## src/rtl/ISO14443A_pkg.sv

```systemverilog
// rtl/ISO14443A_pkg.sv - shared ISO14443A byte/data_bits encoding and frame buffer states
package ISO14443A_pkg;

  localparam int BYTE_W      = 8;
  localparam int DATA_BITS_W = 3;
  // data_bits of zero encodes a full 8-bit byte
  localparam logic [DATA_BITS_W-1:0] DATA_BITS_FULL = '0;

  typedef enum logic [1:0] {
    IDLE,
    RECEIVING,
    DISCARD,
    SENDING
  } frame_buffer_state_t;

  function automatic logic is_partial(input logic [DATA_BITS_W-1:0] bits);
    return bits != DATA_BITS_FULL;
  endfunction

endpackage

```

## src/rtl/frame_byte_ram.sv

```systemverilog
// rtl/frame_byte_ram.sv - DEPTHx8 frame store, one write port, one registered read port
module frame_byte_ram
  import ISO14443A_pkg::*;
#(
  parameter int DEPTH  = 16,
  parameter int ADDR_W = $clog2(DEPTH)
) (
  input  logic              clk,
  input  logic              rst,
  input  logic              we,
  input  logic [ADDR_W-1:0] waddr,
  input  logic [BYTE_W-1:0] wdata,
  input  logic              re,
  input  logic [ADDR_W-1:0] raddr,
  output logic [BYTE_W-1:0] rdata
);

  logic [BYTE_W-1:0] mem [DEPTH];

  always_ff @(posedge clk) begin
    if (we) begin
      mem[waddr] <= wdata;
    end
  end

  // Write-first bypass: a one-byte frame is stored and read back on the same edge
  always_ff @(posedge clk or posedge rst) begin
    if (rst) begin
      rdata <= '0;
    end else if (re) begin
      rdata <= (we && (waddr == raddr)) ? wdata : mem[raddr];
    end
  end

endmodule

```

## src/rtl/rx_tx_frame_buffer.sv

```systemverilog
// rtl/rx_tx_frame_buffer.sv - captures one rx frame, drops it on error/overflow, replays it to tx
module rx_tx_frame_buffer
  import ISO14443A_pkg::*;
#(
  parameter int DEPTH = 16
) (
  input  logic                   clk,
  input  logic                   rst,
  input  logic                   rx_soc,
  input  logic                   rx_eoc,
  input  logic [BYTE_W-1:0]      rx_data,
  input  logic [DATA_BITS_W-1:0] rx_data_bits,
  input  logic                   rx_data_valid,
  input  logic                   rx_error,
  output logic [BYTE_W-1:0]      tx_data,
  output logic [DATA_BITS_W-1:0] tx_data_bits,
  output logic                   tx_ready_to_send,
  input  logic                   tx_req,
  output logic                   frame_dropped
);

  localparam int CNT_W  = $clog2(DEPTH + 1);
  localparam int ADDR_W = $clog2(DEPTH);
  localparam logic [CNT_W-1:0] CNT_FULL = CNT_W'(DEPTH);
  localparam logic [CNT_W-1:0] CNT_ONE  = CNT_W'(1);

  frame_buffer_state_t state, state_d;
  logic [CNT_W-1:0]       wr_cnt, wr_cnt_d;
  logic [CNT_W-1:0]       rd_cnt, rd_cnt_d;
  logic [DATA_BITS_W-1:0] last_bits, last_bits_d;
  logic [DATA_BITS_W-1:0] bits_d;
  logic                   ready_d;
  logic                   dropped_d;
  logic                   mem_we;
  logic                   rd_en;
  logic [ADDR_W-1:0]      rd_addr;

  frame_byte_ram #(
    .DEPTH (DEPTH),
    .ADDR_W(ADDR_W)
  ) u_frame_byte_ram (
    .clk  (clk),
    .rst  (rst),
    .we   (mem_we),
    .waddr(wr_cnt[ADDR_W-1:0]),
    .wdata(rx_data),
    .re   (rd_en),
    .raddr(rd_addr),
    .rdata(tx_data)
  );

  always_comb begin
    state_d     = state;
    wr_cnt_d    = wr_cnt;
    rd_cnt_d    = rd_cnt;
    last_bits_d = last_bits;
    bits_d      = tx_data_bits;
    ready_d     = tx_ready_to_send;
    dropped_d   = 1'b0;
    mem_we      = 1'b0;
    rd_en       = 1'b0;
    rd_addr     = '0;
    case (state)
      IDLE: begin
        if (rx_soc) begin
          state_d     = RECEIVING;
          wr_cnt_d    = '0;
          last_bits_d = DATA_BITS_FULL;
        end
      end
      RECEIVING: begin
        if (rx_error) begin
          dropped_d = 1'b1;
          state_d   = rx_eoc ? IDLE : DISCARD;
        end else if (rx_soc) begin
          wr_cnt_d    = '0;
          last_bits_d = DATA_BITS_FULL;
        end else if (rx_data_valid && (wr_cnt == CNT_FULL || is_partial(last_bits))) begin
          dropped_d = 1'b1;
          state_d   = rx_eoc ? IDLE : DISCARD;
        end else begin
          if (rx_data_valid) begin
            mem_we      = 1'b1;
            wr_cnt_d    = wr_cnt + CNT_ONE;
            last_bits_d = rx_data_bits;
          end
          // Commit sees the byte stored on this same edge
          if (rx_eoc) begin
            if (wr_cnt_d != '0) begin
              state_d  = SENDING;
              rd_cnt_d = '0;
              rd_en    = 1'b1;
              ready_d  = 1'b1;
              bits_d   = (wr_cnt_d > CNT_ONE) ? DATA_BITS_FULL : last_bits_d;
            end else begin
              state_d = IDLE;
            end
          end
        end
      end
      DISCARD: begin
        if (rx_soc) begin
          state_d     = RECEIVING;
          wr_cnt_d    = '0;
          last_bits_d = DATA_BITS_FULL;
        end else if (rx_eoc) begin
          state_d = IDLE;
        end
      end
      SENDING: begin
        if (rx_soc) begin
          state_d     = RECEIVING;
          ready_d     = 1'b0;
          wr_cnt_d    = '0;
          last_bits_d = DATA_BITS_FULL;
        end else if (tx_req) begin
          if (rd_cnt + CNT_ONE < wr_cnt) begin
            rd_cnt_d = rd_cnt + CNT_ONE;
            rd_en    = 1'b1;
            rd_addr  = rd_cnt_d[ADDR_W-1:0];
            bits_d   = (rd_cnt_d + CNT_ONE < wr_cnt) ? DATA_BITS_FULL : last_bits;
          end else begin
            ready_d = 1'b0;
            state_d = IDLE;
          end
        end
      end
      default: state_d = IDLE;
    endcase
  end

  always_ff @(posedge clk or posedge rst) begin
    if (rst) begin
      state            <= IDLE;
      wr_cnt           <= '0;
      rd_cnt           <= '0;
      last_bits        <= DATA_BITS_FULL;
      tx_data_bits     <= DATA_BITS_FULL;
      tx_ready_to_send <= 1'b0;
      frame_dropped    <= 1'b0;
    end else begin
      state            <= state_d;
      wr_cnt           <= wr_cnt_d;
      rd_cnt           <= rd_cnt_d;
      last_bits        <= last_bits_d;
      tx_data_bits     <= bits_d;
      tx_ready_to_send <= ready_d;
      frame_dropped    <= dropped_d;
    end
  end

endmodule
```

## config.mk

```make
export PLATFORM = ihp-sg13g2
export DESIGN_NAME = rx_tx_frame_buffer
export DESIGN_NICKNAME = d
export VERILOG_FILES = /design/src/rtl/ISO14443A_pkg.sv /design/src/rtl/frame_byte_ram.sv /design/src/rtl/rx_tx_frame_buffer.sv
export SDC_FILE = /design/constraint.sdc
export NUM_CORES = 1
export LEC_CHECK = 0
export ABC_AREA = 1
export ABC_CLOCK_PERIOD_IN_PS = 4900
export BUFFER_PORTS_ARGS = -buffer_cell sg13g2_buf_4
export CORE_ASPECT_RATIO = 1.2
export CORE_MARGIN = 20
export CORE_UTILIZATION = 50
export DETAILED_ROUTE_END_ITERATION = 10
export HOLD_SLACK_MARGIN = 0.12
export PLACE_DENSITY = 0.67
export SLEW_MARGIN = 20
export SYNTH_ARGS = -nofsm -noshare
export SYNTH_HDL_FRONTEND = slang
export SYNTH_HIERARCHICAL = 1
export SYNTH_SLANG_ARGS = --single-unit
```

## constraint.sdc

```tcl
create_clock -name clk -period 4.9 [get_ports clk]
set_input_delay 0 -clock clk [delete_from_list [all_inputs] [get_ports clk]]
set_output_delay 0 -clock clk [all_outputs]
set_load 0.05 [all_outputs]
```

# Yosys cells after proc, flatten, opt, wreduce, memory -nomap -nowiden
# Memories as Yosys holds them, arrays and structs flattened. A register that Yosys moved wholly into a read port is not among the register bits.
# Cells that the tools add are included.
[op_classes] n_eq_ne=20 n_addsub=3 muxes=82 n_lt_le_gt_ge=3 reduce_logical=11
[op_table] operator="5-bit two-way mux" count=17
[op_table] operator="3-bit two-way mux" count=15
[op_table] operator="1-bit two-way mux" count=27
[op_table] operator="2-bit two-way mux" count=12
[op_table] operator="5-bit one-hot mux with 2 select lines" count=2
[op_table] operator="2-bit inequality test (second input constant)" count=9
[op_table] operator="4-bit two-way mux" count=4
[op_table] operator="5-bit by 1-bit adder with 5-bit output (second input constant)" count=3
[op_table] operator="3-bit inequality test (second input constant)" count=5
[op_table] operator="3-bit one-hot mux with 2 select lines" count=2
[op_table] operator="5-bit less-than comparator" count=2
[op_table] operator="9-bit AND reduction" count=1
[op_table] operator="2-bit one-hot mux with 4 select lines" count=1
[op_table] operator="8-bit AND reduction" count=1
[op_table] operator="6-bit AND reduction" count=1
[op_table] operator="5-bit == test (second input constant)" count=1
[op_table] operator="5-bit by 1-bit greater-than comparator with 1-bit output (second input constant)" count=1
[op_table] operator="5-bit nonzero test" count=1
[op_table] operator="2-bit == test (second input constant)" count=2
[op_table] operator="4-bit inequality test (second input constant)" count=1
[op_table] operator="1-bit one-hot mux with 2 select lines" count=2
[op_table] operator="3-bit AND reduction" count=1
[op_table] operator="3-bit nonzero test" count=1
[op_table] operator="3-bit OR reduction" count=1
[op_table] operator="other kinds (6)" count=6
[totals] n_memories=1 ff_bits=20 output_inout_bits=13 inputBits=18 mem_bits_rw=128 elab_cells=127
[mem_list] name="u_frame_byte_ram.mem" depth=16 word_bits=8 read_ports=1 rd_ports_with_merged_regs=1 wr=1 line="frame_byte_ram.sv:18" source="logic [BYTE_W-1:0] mem [DEPTH];"

# Longest topological paths before layout
# Gate-level depths: netlist of the first run.
[logic_depth] depth_word=15 mapped_depth=22 mapped_depth_nobuf=20

# Hierarchy
# Netlist of the first run, hierarchy kept.
[modules_own_cells] module="frame_byte_ram" cells_each=803 seq_area_each_um2=6662.5 n_inst=1 area_each_um2=12519.3
[modules_own_cells] module="rx_tx_frame_buffer" cells_each=212 seq_area_each_um2=979.8 n_inst=1 area_each_um2=2567.3

# Least setup slack after synthesis of the first run
# Ideal clock, no wire load.
[synth_timing] path_kind="register to register" from="register wr_cnt[0]" to="register u_frame_byte_ram.rdata[0], read port of u_frame_byte_ram.mem" stages_incl_launch_ff=18 period_less_slack_ns=1.908 t_required_ns=4.781 arrival_ns=1.789 setup_time_ns=0.119 path_buffers=1 setup_slack_ns=2.992 path_cell_list="dfrbpq_1 > nand2_1 > nor3_2 > nand2_1 > xnor2_1 > nand3_1 > nand3_1 > nand2_2 > inv_2 > nor2_1 > buf_8 > inv_2 > nand2_1 > nand3_1 > nor2_2 > a21oi_1 > nand2_2 > nand2_2"
[synth_between] elab_chain_len=13 word_cells_on_any_way=24
[synth_lines] item="start, declared" line="rx_tx_frame_buffer.sv:28" source="logic [CNT_W-1:0] wr_cnt, wr_cnt_d;"
[synth_lines] item="start signal, assigned" line="rx_tx_frame_buffer.sv:143" source="wr_cnt <= wr_cnt_d;"
[synth_lines] item="5-bit by 1-bit adder with 5-bit output" line="rx_tx_frame_buffer.sv:84" source="wr_cnt_d = wr_cnt + CNT_ONE;"
[synth_lines] item="5-bit two-way mux" line="rx_tx_frame_buffer.sv:82" source="if (rx_data_valid) begin"
[synth_lines] item="5-bit two-way mux" line="rx_tx_frame_buffer.sv:78" source="end else if (rx_data_valid && (wr_cnt == CNT_FULL || is_partial(last_bits))) begin"
[synth_lines] item="5-bit two-way mux" line="rx_tx_frame_buffer.sv:75" source="end else if (rx_soc) begin"
[synth_lines] item="5-bit two-way mux" line="rx_tx_frame_buffer.sv:72" source="if (rx_error) begin"
[synth_lines] item="5-bit two-way mux" line="rx_tx_frame_buffer.sv:63" source="case (state)"
[synth_lines] item="5-bit nonzero test" line="rx_tx_frame_buffer.sv:89" source="if (wr_cnt_d != '0) begin"
[synth_lines] item="1-bit two-way mux" line="rx_tx_frame_buffer.sv:89"
[synth_lines] item="1-bit two-way mux" line="rx_tx_frame_buffer.sv:88" source="if (rx_eoc) begin"
[synth_lines] item="1-bit two-way mux" line="rx_tx_frame_buffer.sv:78"
[synth_lines] item="1-bit two-way mux" line="rx_tx_frame_buffer.sv:75"
[synth_lines] item="1-bit two-way mux" line="rx_tx_frame_buffer.sv:72"
[synth_lines] item="1-bit one-hot mux with 2 select lines *" line="rx_tx_frame_buffer.sv:63"
[synth_lines] item="via rd_en" line="rx_tx_frame_buffer.sv:35" source="logic rd_en;"
[synth_lines] item="end, declared" line="frame_byte_ram.sv:15" source="output logic [BYTE_W-1:0] rdata"
# The timed path passes the listed nets; every way through them passes the cells marked *. The select of a mux whose other input is x is not followed.
# A chain may end at the register's enable or synchronous reset.

# Worst setup path in the final report of the first run
[layout_timing] from="register rd_cnt[1]" to="register u_frame_byte_ram.rdata[7], read port of u_frame_byte_ram.mem"
[layout_between] elab_chain_len=6 word_cells_on_any_way=10
[layout_lines] item="start, declared" line="rx_tx_frame_buffer.sv:29" source="logic [CNT_W-1:0] rd_cnt, rd_cnt_d;"
[layout_lines] item="start signal, assigned" line="rx_tx_frame_buffer.sv:144" source="rd_cnt <= rd_cnt_d;"
[layout_lines] item="5-bit by 1-bit adder with 5-bit output" line="rx_tx_frame_buffer.sv:117" source="if (rd_cnt + CNT_ONE < wr_cnt) begin"
[layout_lines] item="5-bit less-than comparator" line="rx_tx_frame_buffer.sv:117"
[layout_lines] item="4-bit two-way mux" line="rx_tx_frame_buffer.sv:117"
[layout_lines] item="4-bit two-way mux" line="rx_tx_frame_buffer.sv:116" source="end else if (tx_req) begin"
[layout_lines] item="4-bit two-way mux" line="rx_tx_frame_buffer.sv:111" source="if (rx_soc) begin"
[layout_lines] item="4-bit two-way mux" line="rx_tx_frame_buffer.sv:63"
[layout_lines] item="via rd_addr[0]" line="rx_tx_frame_buffer.sv:36" source="logic [ADDR_W-1:0] rd_addr;"
# The timed path passes the listed nets, and every way through them passes these cells.

==> flow_summary_export.csv, run 1 <==
group,metric,value,unit
grt,gr-usage-metal2,23.3,%
cts,clock-root-buffer,"buf_8",
sta,skew,0.0126,ns
worst_setup_path,crit_slowest_cell,"nor2_1",
worst_setup_path,arrival,3.17,ns
pwr,finalPower,3910,µW
logic_synthesis,yosysTopAreaCellShare,50.7,%
worst_setup_path,slowest_delay,0.41,ns
floorplanning,dieArea,45700,µm²
floorplanning,start_util,51.4,%
cells_and_area,stdcell_count,1297,
sta,slew_viol_final,0,
grt,gr-usage-metal4,0.0593,%
placed_design,dpl.cell_count,1211,
pwr,max-vdd-ir-drop,2.56,mV
detailed_routing,dr.pass1.iters,4,
grt,grt_pass1_wl,48000,µm
hold_path,min_from,"rx_data[0]",
floorplanning,fp.dieW,199,µm
run_status,violations,"fanout limit",
cts,cts_tree,"built",
logic_synthesis,synth_cell_types,29,
sta,max_freq,343,MHz
floorplanning,core_area,29300,µm²
cells_and_area,finish.net_count,1313,
sta,rsz0062_at_grt,"no",
grt,use_metal3,14.4,%
cts,postCtsResizedCells,0,
logic_synthesis,yosysWarningCount,4,
sta,hold_viol,0,
cts,clock_latency,0.38,ns
worst_setup_path,cp-start-kind,"register",
pwr,powerDensity,211,nW/µm²
sta,timing.setup.tns,0,ns
cts,cts.htree.levels,5,
sta,tightest_slew,0.402,ns
worst_setup_path,crit_required,5.15,ns
sta,final.period_utilization,59.6,%
floorplanning,n_tap_cell,0,
logic_synthesis,synth_area_leaders,"dfrbpq_1 (51%), nand2_1 (11%), nand3_1 (7.3%), o21ai_1 (7.3%), nand2b_1 (4.4%)",
floorplanning,die-height,230,µm
detailed_routing,vias,7410,
cts,cts_hold_buf,33,
logic_synthesis,syn_avg_cell_area,14.9,µm²
worst_setup_path,crit_fanout,8,
worst_setup_path,end_kind,"register",
sta,relSlewSlack,84.0,%
sta,whs,0.189,ns
grt,grt_overflow,0,
detailed_routing,wl,30300,µm
placed_design,hpwlAfterDp,22500,µm
sta,finalCriticalPeriod,2.92,ns
logic_synthesis,yosysTopAreaCell,"dfrbpq_1",
detailed_routing,viasPerCell,5.71,
run_status,status,"finished, violations left",
logic_synthesis,synthCells,1015,
cts,cts_sinks,156,
logic_synthesis,ys_seq_area_share,50.7,%
cts,clk_pin_slew,0.03,ns
logic_synthesis,synth-seq-cells,156,
floorplanning,io_pins,31,
grt,grt_max_degree,17,
cells_and_area,syn_to_final_growth,22.5,%
detailed_routing,ant_nets,0,
detailed_routing,wl_per_cell,23.3,µm
hold_path,hold_path_class,"in -> reg",
floorplanning,rows,49,
logic_synthesis,ys_top_cells_by_count,"nand2_1 (239), dfrbpq_1 (156), nand3_1 (121), o21ai_1 (121), nand2b_1 (73)",
grt,antenna_found_initial,0,
worst_setup_path,crit_start,"rd_cnt[1]",
detailed_routing,drt_iter0_drc,405,
cells_and_area,fillers,1547,
logic_synthesis,synth.most_common_cell,"nand2_1",
grt,grt_usage,9.16,%
grt,grt_pass1_vias,7434,
placed_design,port_buffers,30,
cells_and_area,diodes,0,
cts,numCtsBuffers,49,
sta,drv_fanout,1,
worst_setup_path,path_class,"reg -> reg",
logic_synthesis,synth_area,15100,µm²
worst_setup_path,cpMostUsedCell,"nand2_1",
placed_design,place_congestion,0.461,
sta,setup_violations,0,
cts,ctsLongestPathBuffers,3,
detailed_routing,remaining_drc_errors,0,
run,drv_cap,0,
pwr,leakage,0.783,µW
worst_setup_path,rr_startpoint,"rd_cnt[1]",
cells_and_area,drive_above_1_share,9.48,%
cts,post-cts-setup-buffers,0,
logic_synthesis,synth_flop_cell,"dfrbpq_1",
grt,busiest_layer,"Metal2",
worst_setup_path,path_cells,"nand2_1 > nor2_1 > nand2_1 > nand2_1 > nand2_1 > nand2_1 > nand3_1 > nor2_1 > inv_2 > buf_1 > buf_1 > buf_1 > a21oi_1 > nand2_1 > nand3_1 > nand3_1 > nand3_1 > nand2_2 > nand2_2",
[registers in the layout, indices dropped and copies added, names as in the netlist]
register,flops
u_frame_byte_ram/mem,128
u_frame_byte_ram/rdata,8
rd_cnt,5
wr_cnt,5
last_bits,3
tx_data_bits,3
state,2
frame_dropped,1
tx_ready_to_send,1
[path summary, 6_finish.rpt]
kind	depth (start not counted)	endpoint	slack, ns
setup / recovery	19	u_frame_byte_ram/rdata[7]	1.98
hold / removal	4	u_frame_byte_ram/mem[13][0]	0.19
setup reg to reg	19	u_frame_byte_ram/rdata[7]	1.98
hold reg to reg	2	u_frame_byte_ram/mem[2][7]	0.28
max in group asynchronous	4	state[0]	4.27
min in group asynchronous	3	tx_data_bits[2]	0.31
[per-stage QoR]
step                      area (µm²)  util [%]  worst slack, ns
final                          18500      63.0             1.98
after global placement         16400      56.0             2.11
after detailed placement       16400      56.0             2.10
after floorplan                16000         -             2.99
after CTS                      18500      63.0             2.07
after global routing           18500      63.0             1.65
[layout by cell type (no fill, tap or decap), drive strengths merged]
cell type / netlist / routed
tiehi: 1 / 128
and3: 1 / 1
a21oi: 44 / 44
nand2: 265 / 265
xnor2: 5 / 5
a22oi: 2 / 2
nand3b: 16 / 16
dlygate4sd3: 0 / 33
nor3: 6 / 6
nand3: 121 / 121
dfrbpq: 156 / 156
nand2b: 73 / 73
nor2: 75 / 75
buf: 54 / 172
nand4: 1 / 1
and2: 2 / 2
nor2b: 8 / 8
inv: 62 / 66
o21ai: 121 / 121
a21o: 2 / 2
[power by group]
group / internal [µW] / switching, µW
Sequential: 1920 / 58.1
Combinational: 219 / 310
Clock: 970 / 433
[critical path: cells and delay by family (launching register included)]
kind | cells | cell delay [ns]
compound gates | 1 | 0.10
buf+inv | 4 | 0.74
flops | 1 | 0.25
simple gates | 14 | 1.70
[per-layer routing]
metal	part of all wire (%)	vias to the layer above	wire length, µm
Metal1	-	3873	-
Metal5	0	-	0
Metal3	44	169	13300
Metal4	3.5	0	1050
Metal2	53	3368	15900
[kinds of logic after synthesis]
kind of cell,after synthesis,synth area share [%]
other cells,1,0.0481
simple gates,568,31.4
compound gates,169,10.2
xor+xnor,5,0.481
flops,156,50.7
buf+inv,116,7.13
[area by class of cell]
type | instances | area (µm²) | share of cell area, %
clock buffer | 49 | 1500 | 8.14
clock inverter | 4 | 21.8 | 0.118
inverter | 62 | 374 | 2.02
multi-input combinational | 742 | 6360 | 34.4
sequential | 156 | 7640 | 41.4
tie | 128 | 929 | 5.03
timing repair buffer | 156 | 1650 | 8.92
No activity file was read; power rests on OpenSTA's default activity.
==> run 2: changes to the inputs <==
- ABC_CLOCK_PERIOD_IN_PS: 4900 -> 2900
- clock period: 4.9 -> 2.9 ns (I/O delays scaled with it)
==> flow_summary_export.csv, run 2 (synthesized netlist as in run 1, its figures left out) <==
group,metric,value,unit
detailed_routing,ant_nets,0,
cells_and_area,layout_commonest_cell,"nand2_1",
sta,timing.setup.tns,0,ns
worst_setup_path,end_kind,"register",
pwr,p_int,5250,µW
placed_design,placed_area,16500,µm²
cells_and_area,diodes,0,
hold_path,whs_path_depth,4,
sta,final.period_utilization,82.1,%
placed_design,place_congestion,0.463,
floorplanning,rows,49,
cts,clock-root-buffer,"buf_8",
hold_path,min_from,"rx_data[0]",
pwr,swShare,20.5,%
cells_and_area,largest_reg_flops,128,
pwr,clkPwrFrac,36.0,%
cells_and_area,stdcell_area,18600,µm²
pwr,max-vdd-ir-drop,8.32,mV
detailed_routing,drt_iter0_drc,415,
cts,clk_pin_slew,0.03,ns
run,drv_cap,0,
worst_setup_path,path_class,"reg -> reg",
placed_design,pre_cts_ws,0.602,ns
grt,antenna_found_initial,0,
sta,skew,0.0115,ns
cells_and_area,largest_register,"u_frame_byte_ram/mem",
detailed_routing,dr.pass1.iters,5,
cells_and_area,stdcell_count,1307,
worst_setup_path,rr_worst_depth,13,
sta,rsz0062_at_grt,"no",
cells_and_area,syn_to_final_growth,23.3,%
cts,cts_tree,"built",
placed_design,port_buffers,30,
grt,grt_max_degree,17,
hold_path,hold_end,"u_frame_byte_ram/mem[13][0]",
placed_design,hpwlAfterDp,22400,µm
cts,numCtsBuffers,49,
detailed_routing,metal3_length,13100,µm
run_status,status,"finished, violations left",
hold_path,hold_path_class,"in -> reg",
sta,slew_viol_final,0,
floorplanning,die-height,230,µm
worst_setup_path,reg2reg_to,"state[1]",
floorplanning,n_tap_cell,0,
detailed_routing,metal4_length,1140,µm
cts,clock_latency,0.38,ns
sta,setup_violations,0,
detailed_routing,wl_metal2,15900,µm
cells_and_area,post-route-util,63.4,%
grt,grt_pass1_vias,7382,
cells_and_area,mostFrequentLayoutCells,"nand2_1 (239), dfrbpq_1 (156), tiehi (128)",
cts,cts.htree.levels,5,
grt,grt_overflow,0,
detailed_routing,viasPerCell,5.65,
pwr,pwr-share-seq,50.5,%
sta,hold_viol,0,
worst_setup_path,arrival,2.64,ns
cells_and_area,finish.net_count,1323,
cts,post-cts-setup-buffers,0,
worst_setup_path,cp-start-kind,"register",
floorplanning,io_pins,31,
pwr,powerDensity,355,nW/µm²
sta,tightest_slew,0.404,ns
worst_setup_path,crit_fanout,7,
floorplanning,start_util,51.4,%
worst_setup_path,rr_startpoint,"wr_cnt[0]",
cts,postCtsResizedCells,0,
grt,grt_pass1_wl,47900,µm
sta,drv_fanout,1,
detailed_routing,remaining_drc_errors,0,
sta,setup_ws,0.520,ns
run_status,violations,"fanout limit",
grt,grt_usage,9.18,%
detailed_routing,vias,7380,
pwr,leakage,0.780,µW
worst_setup_path,reg2reg_slack,0.52,ns
cts,cts_sinks,156,
cts,ctsLongestPathBuffers,3,
floorplanning,core_area,29300,µm²
floorplanning,fp.dieW,199,µm
sta,max_freq,420,MHz
pwr,power.switching,1350,µW
sta,finalCriticalPeriod,2.38,ns
placed_design,dpl.cell_count,1220,
worst_setup_path,crit_required,3.16,ns
pwr,comb_power_share,13.5,%
detailed_routing,wl,30200,µm
detailed_routing,wl_per_cell,23.1,µm
floorplanning,dieArea,45700,µm²
cells_and_area,drive_above_1_share,9.95,%
cells_and_area,largestRegisters,"u_frame_byte_ram/mem x128, u_frame_byte_ram/rdata x8",
sta,relSlewSlack,83.9,%
-- run 2: timing repair --
item	CTS	global route
hold endpoints to repair	108	0
setup endpoints to repair	0	0
hold buffers	34	0
-- run 2: power groups by stage --
| stage | combinational [µW] | clock, µW | sequential, µW |
|---|---|---|---|
| 3_3_place_gp | 805 | 0 | 3350 |
| 2_1_floorplan | 453 | 0 | 3450 |
| 6_report | 894 | 2370 | 3330 |
| 4_1_cts | 891 | 2380 | 3330 |
| 5_1_grt | 988 | 2500 | 3350 |
| 3_5_place_dp | 809 | 0 | 3360 |
-- run 2: area by class of cell --
class	count	area, µm²
inverters	62	374
flip-flops and latches	156	7640
clock inverters	4	21.8
repair buffers	166	1770
fillers	1542	10700
tie cells	128	929
multi-input cells	742	6360
clock buffers	49	1500
-- run 2: worst max path at each step --
stage | start | end | cells past startpoint
floorplan | wr_cnt[0] | u_frame_byte_ram/rdata[0] | 17
global placement | wr_cnt[1] | u_frame_byte_ram/rdata[5] | 21
detailed placement | rd_cnt[1] | u_frame_byte_ram/rdata[1] | 19
CTS | rd_cnt[1] | u_frame_byte_ram/rdata[1] | 19
global route | rd_cnt[1] | u_frame_byte_ram/rdata[3] | 18
finish | wr_cnt[0] | state[1] | 13
-- run 2: critical path: stages, from the launching register on --
cell and delay (ns):
dfrbpq_1 0.19, buf_1 0.15, nor2_1 0.11, nand4_1 0.12
nand2_1 0.06, nand2_1 0.05, nand2b_1 0.07, o21ai_1 0.06
dlygate4sd3_1 0.41, a22oi_1 0.13, nand3_1 0.11, dlygate4sd3_1 0.40
nand2_1 0.04, dlygate4sd3_1 0.36
-- run 2: metal layers --
metal,track usage (%),vias to the layer above,share of wire [%]
Metal4,0.138,0,3.8
Metal5,0,-,0
Metal2,23.6,3327,53
Metal1,-,3891,-
Metal3,14.1,162,44
-- run 2: per-stage QoR --
stage | hold slack, ns | total power, µW
floorplan | 0.0994 | 3900
detailed placement | 0.175 | 4170
finish | 0.176 | 6600
global placement | 0.171 | 4160
CTS | 0.156 | 6610
global route | 0.148 | 6840
==> run 3: changes to the inputs <==
- ABC_AREA: 1 -> 0
- ABC_CLOCK_PERIOD_IN_PS: 2900 -> 2400
- clock period: 2.9 -> 2.4 ns (I/O delays scaled with it)
==> flow_summary_export.csv, run 3 <==
group,metric,value,unit
sta,skew,0.00907,ns
worst_setup_path,end_kind,"register",
cts,cts_sinks,156,
logic_synthesis,yosysWarningCount,4,
logic_synthesis,synth_area,14300,µm²
floorplanning,n_tap_cell,0,
grt,grt_pass1_wl,39300,µm
cts,clock-root-buffer,"buf_8",
cells_and_area,stdcell_count,863,
cells_and_area,syn_to_final_growth,22.2,%
cts,cts.htree.levels,5,
floorplanning,die-height,225,µm
sta,max_freq,443,MHz
detailed_routing,wl,25100,µm
cts,cts_tree,"built",
sta,tightest_slew,0.292,ns
placed_design,port_buffers,30,
placed_design,dpl.cell_count,788,
sta,final.period_utilization,94.0,%
logic_synthesis,yosysTopAreaCell,"dfrbpq_1",
cells_and_area,largest_reg_flops,128,
worst_setup_path,crit_required,2.65,ns
logic_synthesis,synth-seq-cells,156,
cts,clock_latency,0.37,ns
logic_synthesis,synth_cell_types,33,
cells_and_area,drive_above_1_share,12.5,%
cells_and_area,stdcell_area,17400,µm²
logic_synthesis,ys_top_cells_by_count,"dfrbpq_1 (156), mux2_1 (132), mux4_1 (32)",
cts,numCtsBuffers,49,
detailed_routing,wl_per_cell,29.1,µm
sta,timing.setup.tns,0,ns
placed_design,placed_area,15500,µm²
placed_design,pre_cts_ws,0.109,ns
cts,ctsLongestPathBuffers,3,
run_status,violations,"fanout limit",
grt,grt_overflow,0,
detailed_routing,dr.pass1.iters,4,
sta,finalCriticalPeriod,2.26,ns
pwr,finalPower,7530,µW
pwr,max-vdd-ir-drop,3.63,mV
cells_and_area,largestRegisters,"u_frame_byte_ram/mem x128, u_frame_byte_ram/rdata x8",
detailed_routing,drt_iter0_drc,208,
pwr,leakage,0.784,µW
sta,drv_fanout,1,
sta,rsz0062_at_grt,"no",
floorplanning,rows,48,
placed_design,place_congestion,0.472,
grt,grt_pass1_vias,5697,
grt,grt_max_degree,17,
floorplanning,start_util,51.1,%
logic_synthesis,synth.most_common_cell,"dfrbpq_1",
sta,setup_ws,0.145,ns
sta,hold_viol,0,
logic_synthesis,synth_flop_cell,"dfrbpq_1",
logic_synthesis,synthCells,616,
worst_setup_path,path_class,"reg -> reg",
cells_and_area,finish.net_count,879,
detailed_routing,vias,5373,
run,drv_cap,0,
detailed_routing,ant_nets,0,
placed_design,hpwlAfterDp,19000,µm
hold_path,hold_path_class,"in -> reg",
floorplanning,io_pins,31,
cells_and_area,largest_register,"u_frame_byte_ram/mem",
pwr,powerDensity,432,nW/µm²
logic_synthesis,ys_seq_area_share,53.5,%
logic_synthesis,syn_avg_cell_area,23.2,µm²
floorplanning,core_area,28000,µm²
cts,clk_pin_slew,0.03,ns
worst_setup_path,cp-start-kind,"register",
worst_setup_path,crit_fanout,8,
sta,setup_violations,0,
sta,slew_viol_final,0,
detailed_routing,remaining_drc_errors,0,
detailed_routing,viasPerCell,6.23,
cells_and_area,diodes,0,
sta,relSlewSlack,88.4,%
floorplanning,dieArea,43700,µm²
run_status,status,"finished, violations left",
worst_setup_path,arrival,2.50,ns
logic_synthesis,yosysTopAreaCellShare,53.5,%
grt,antenna_found_initial,0,
floorplanning,fp.dieW,194,µm
cells_and_area,mostFrequentLayoutCells,"dfrbpq_1 (156), mux2_1 (132), tiehi (128)",
logic_synthesis,synth_area_leaders,"dfrbpq_1 (54%), mux2_1 (17%), mux4_1 (8.5%), a22oi_1 (1.8%), buf_8 (1.7%)",
cells_and_area,layout_commonest_cell,"dfrbpq_1",
grt,grt_usage,7.82,%
## run 3: cell types whose count changed after synthesis, sizes merged, moves of 11 or more
| cell | before | now |
|---|---|---|
| nand2b | 73 | 6 |
| inv | 62 | 18 |
| mux2 | 0 | 132 |
| nand2 | 265 | 28 |
| nand3 | 121 | 8 |
| a22oi | 2 | 24 |
| o21ai | 121 | 19 |
| mux4 | 0 | 32 |
| nor2 | 75 | 26 |
| a221oi | 0 | 11 |
| a21oi | 44 | 14 |
## run 3: timing repair
action	in CTS	in global routing
resized for setup	0	11
endpoints found under the setup margin	0	20
endpoints found under the hold margin	130	0
hold buffers	22	0
setup buffers	0	0
## run 3: cell families after synthesis
family / share of synthesized area [%]
xor gates and xnor gates: 0.915
muxes: 25.3
buffers and inverters: 5.94
DFF: 53.5
AOI/OAI and AO/OA: 6.02
and+or+nand+nor: 8.21
other: 0.0508
## run 3: report_power, final
part	total, µW	switching, µW	internal, µW
clock network	2850	869	1980
registers	3920	97.5	3820
logic	765	409	357
total	7530	1370	6160
## run 3: layout make-up
type,count,area (µm²)
Fill cell,1313,10500
Sequential cell,156,7640
Multi-Input combinational cell,382,5800
Clock buffer,49,1500
Timing Repair Buffer,126,1440
Tie cell,128,929
Inverter,18,103
Clock inverter,4,21.8
## run 3: through the flow
step | hold slack, ns | util (%)
finish | 0.211 | 62.4
global route | 0.195 | 62.4
CTS | 0.157 | 62.2
detailed placement | 0.209 | 55.4
global placement | 0.202 | 55.4
floorplan | 0.125 | -
## run 3: layer usage
metal	up-vias	global-route usage, %	routed length [µm]
Metal4	4	0.0298	929
Metal3	129	12.0	10500
Metal1	2765	-	-
Metal2	2475	20.0	13600
Metal5	-	0	25
## run 3: final timing paths
check                                              end  cells past startpoint                         from  slack (ns)
max                          u_frame_byte_ram/rdata[3]                     13                    rd_cnt[2]        0.14
min                                          rd_cnt[1]                      6                       tx_req        0.21
max reg2reg                  u_frame_byte_ram/rdata[3]                     13                    rd_cnt[2]        0.14
min reg2reg                u_frame_byte_ram/mem[10][1]                      1  u_frame_byte_ram/mem[10][1]        0.32
max in group asynchronous                    wr_cnt[1]                      5                          rst        1.68
min in group asynchronous              tx_data_bits[1]                      3                          rst        0.30
## run 3: worst max-delay path, cell delays in order, from the launching register on
cell	delay [ns]
dfrbpq_1	0.22
buf_1	0.13
nor2b_1	0.15
a21o_1	0.13
a221oi_1	0.05
o21ai_1	0.16
a21o_1	0.23
buf_1	0.16
nor2_2	0.10
xor2_1	0.12
nor3_2	0.25
buf_1	0.18
a221oi_1	0.12
nand3b_1	0.12
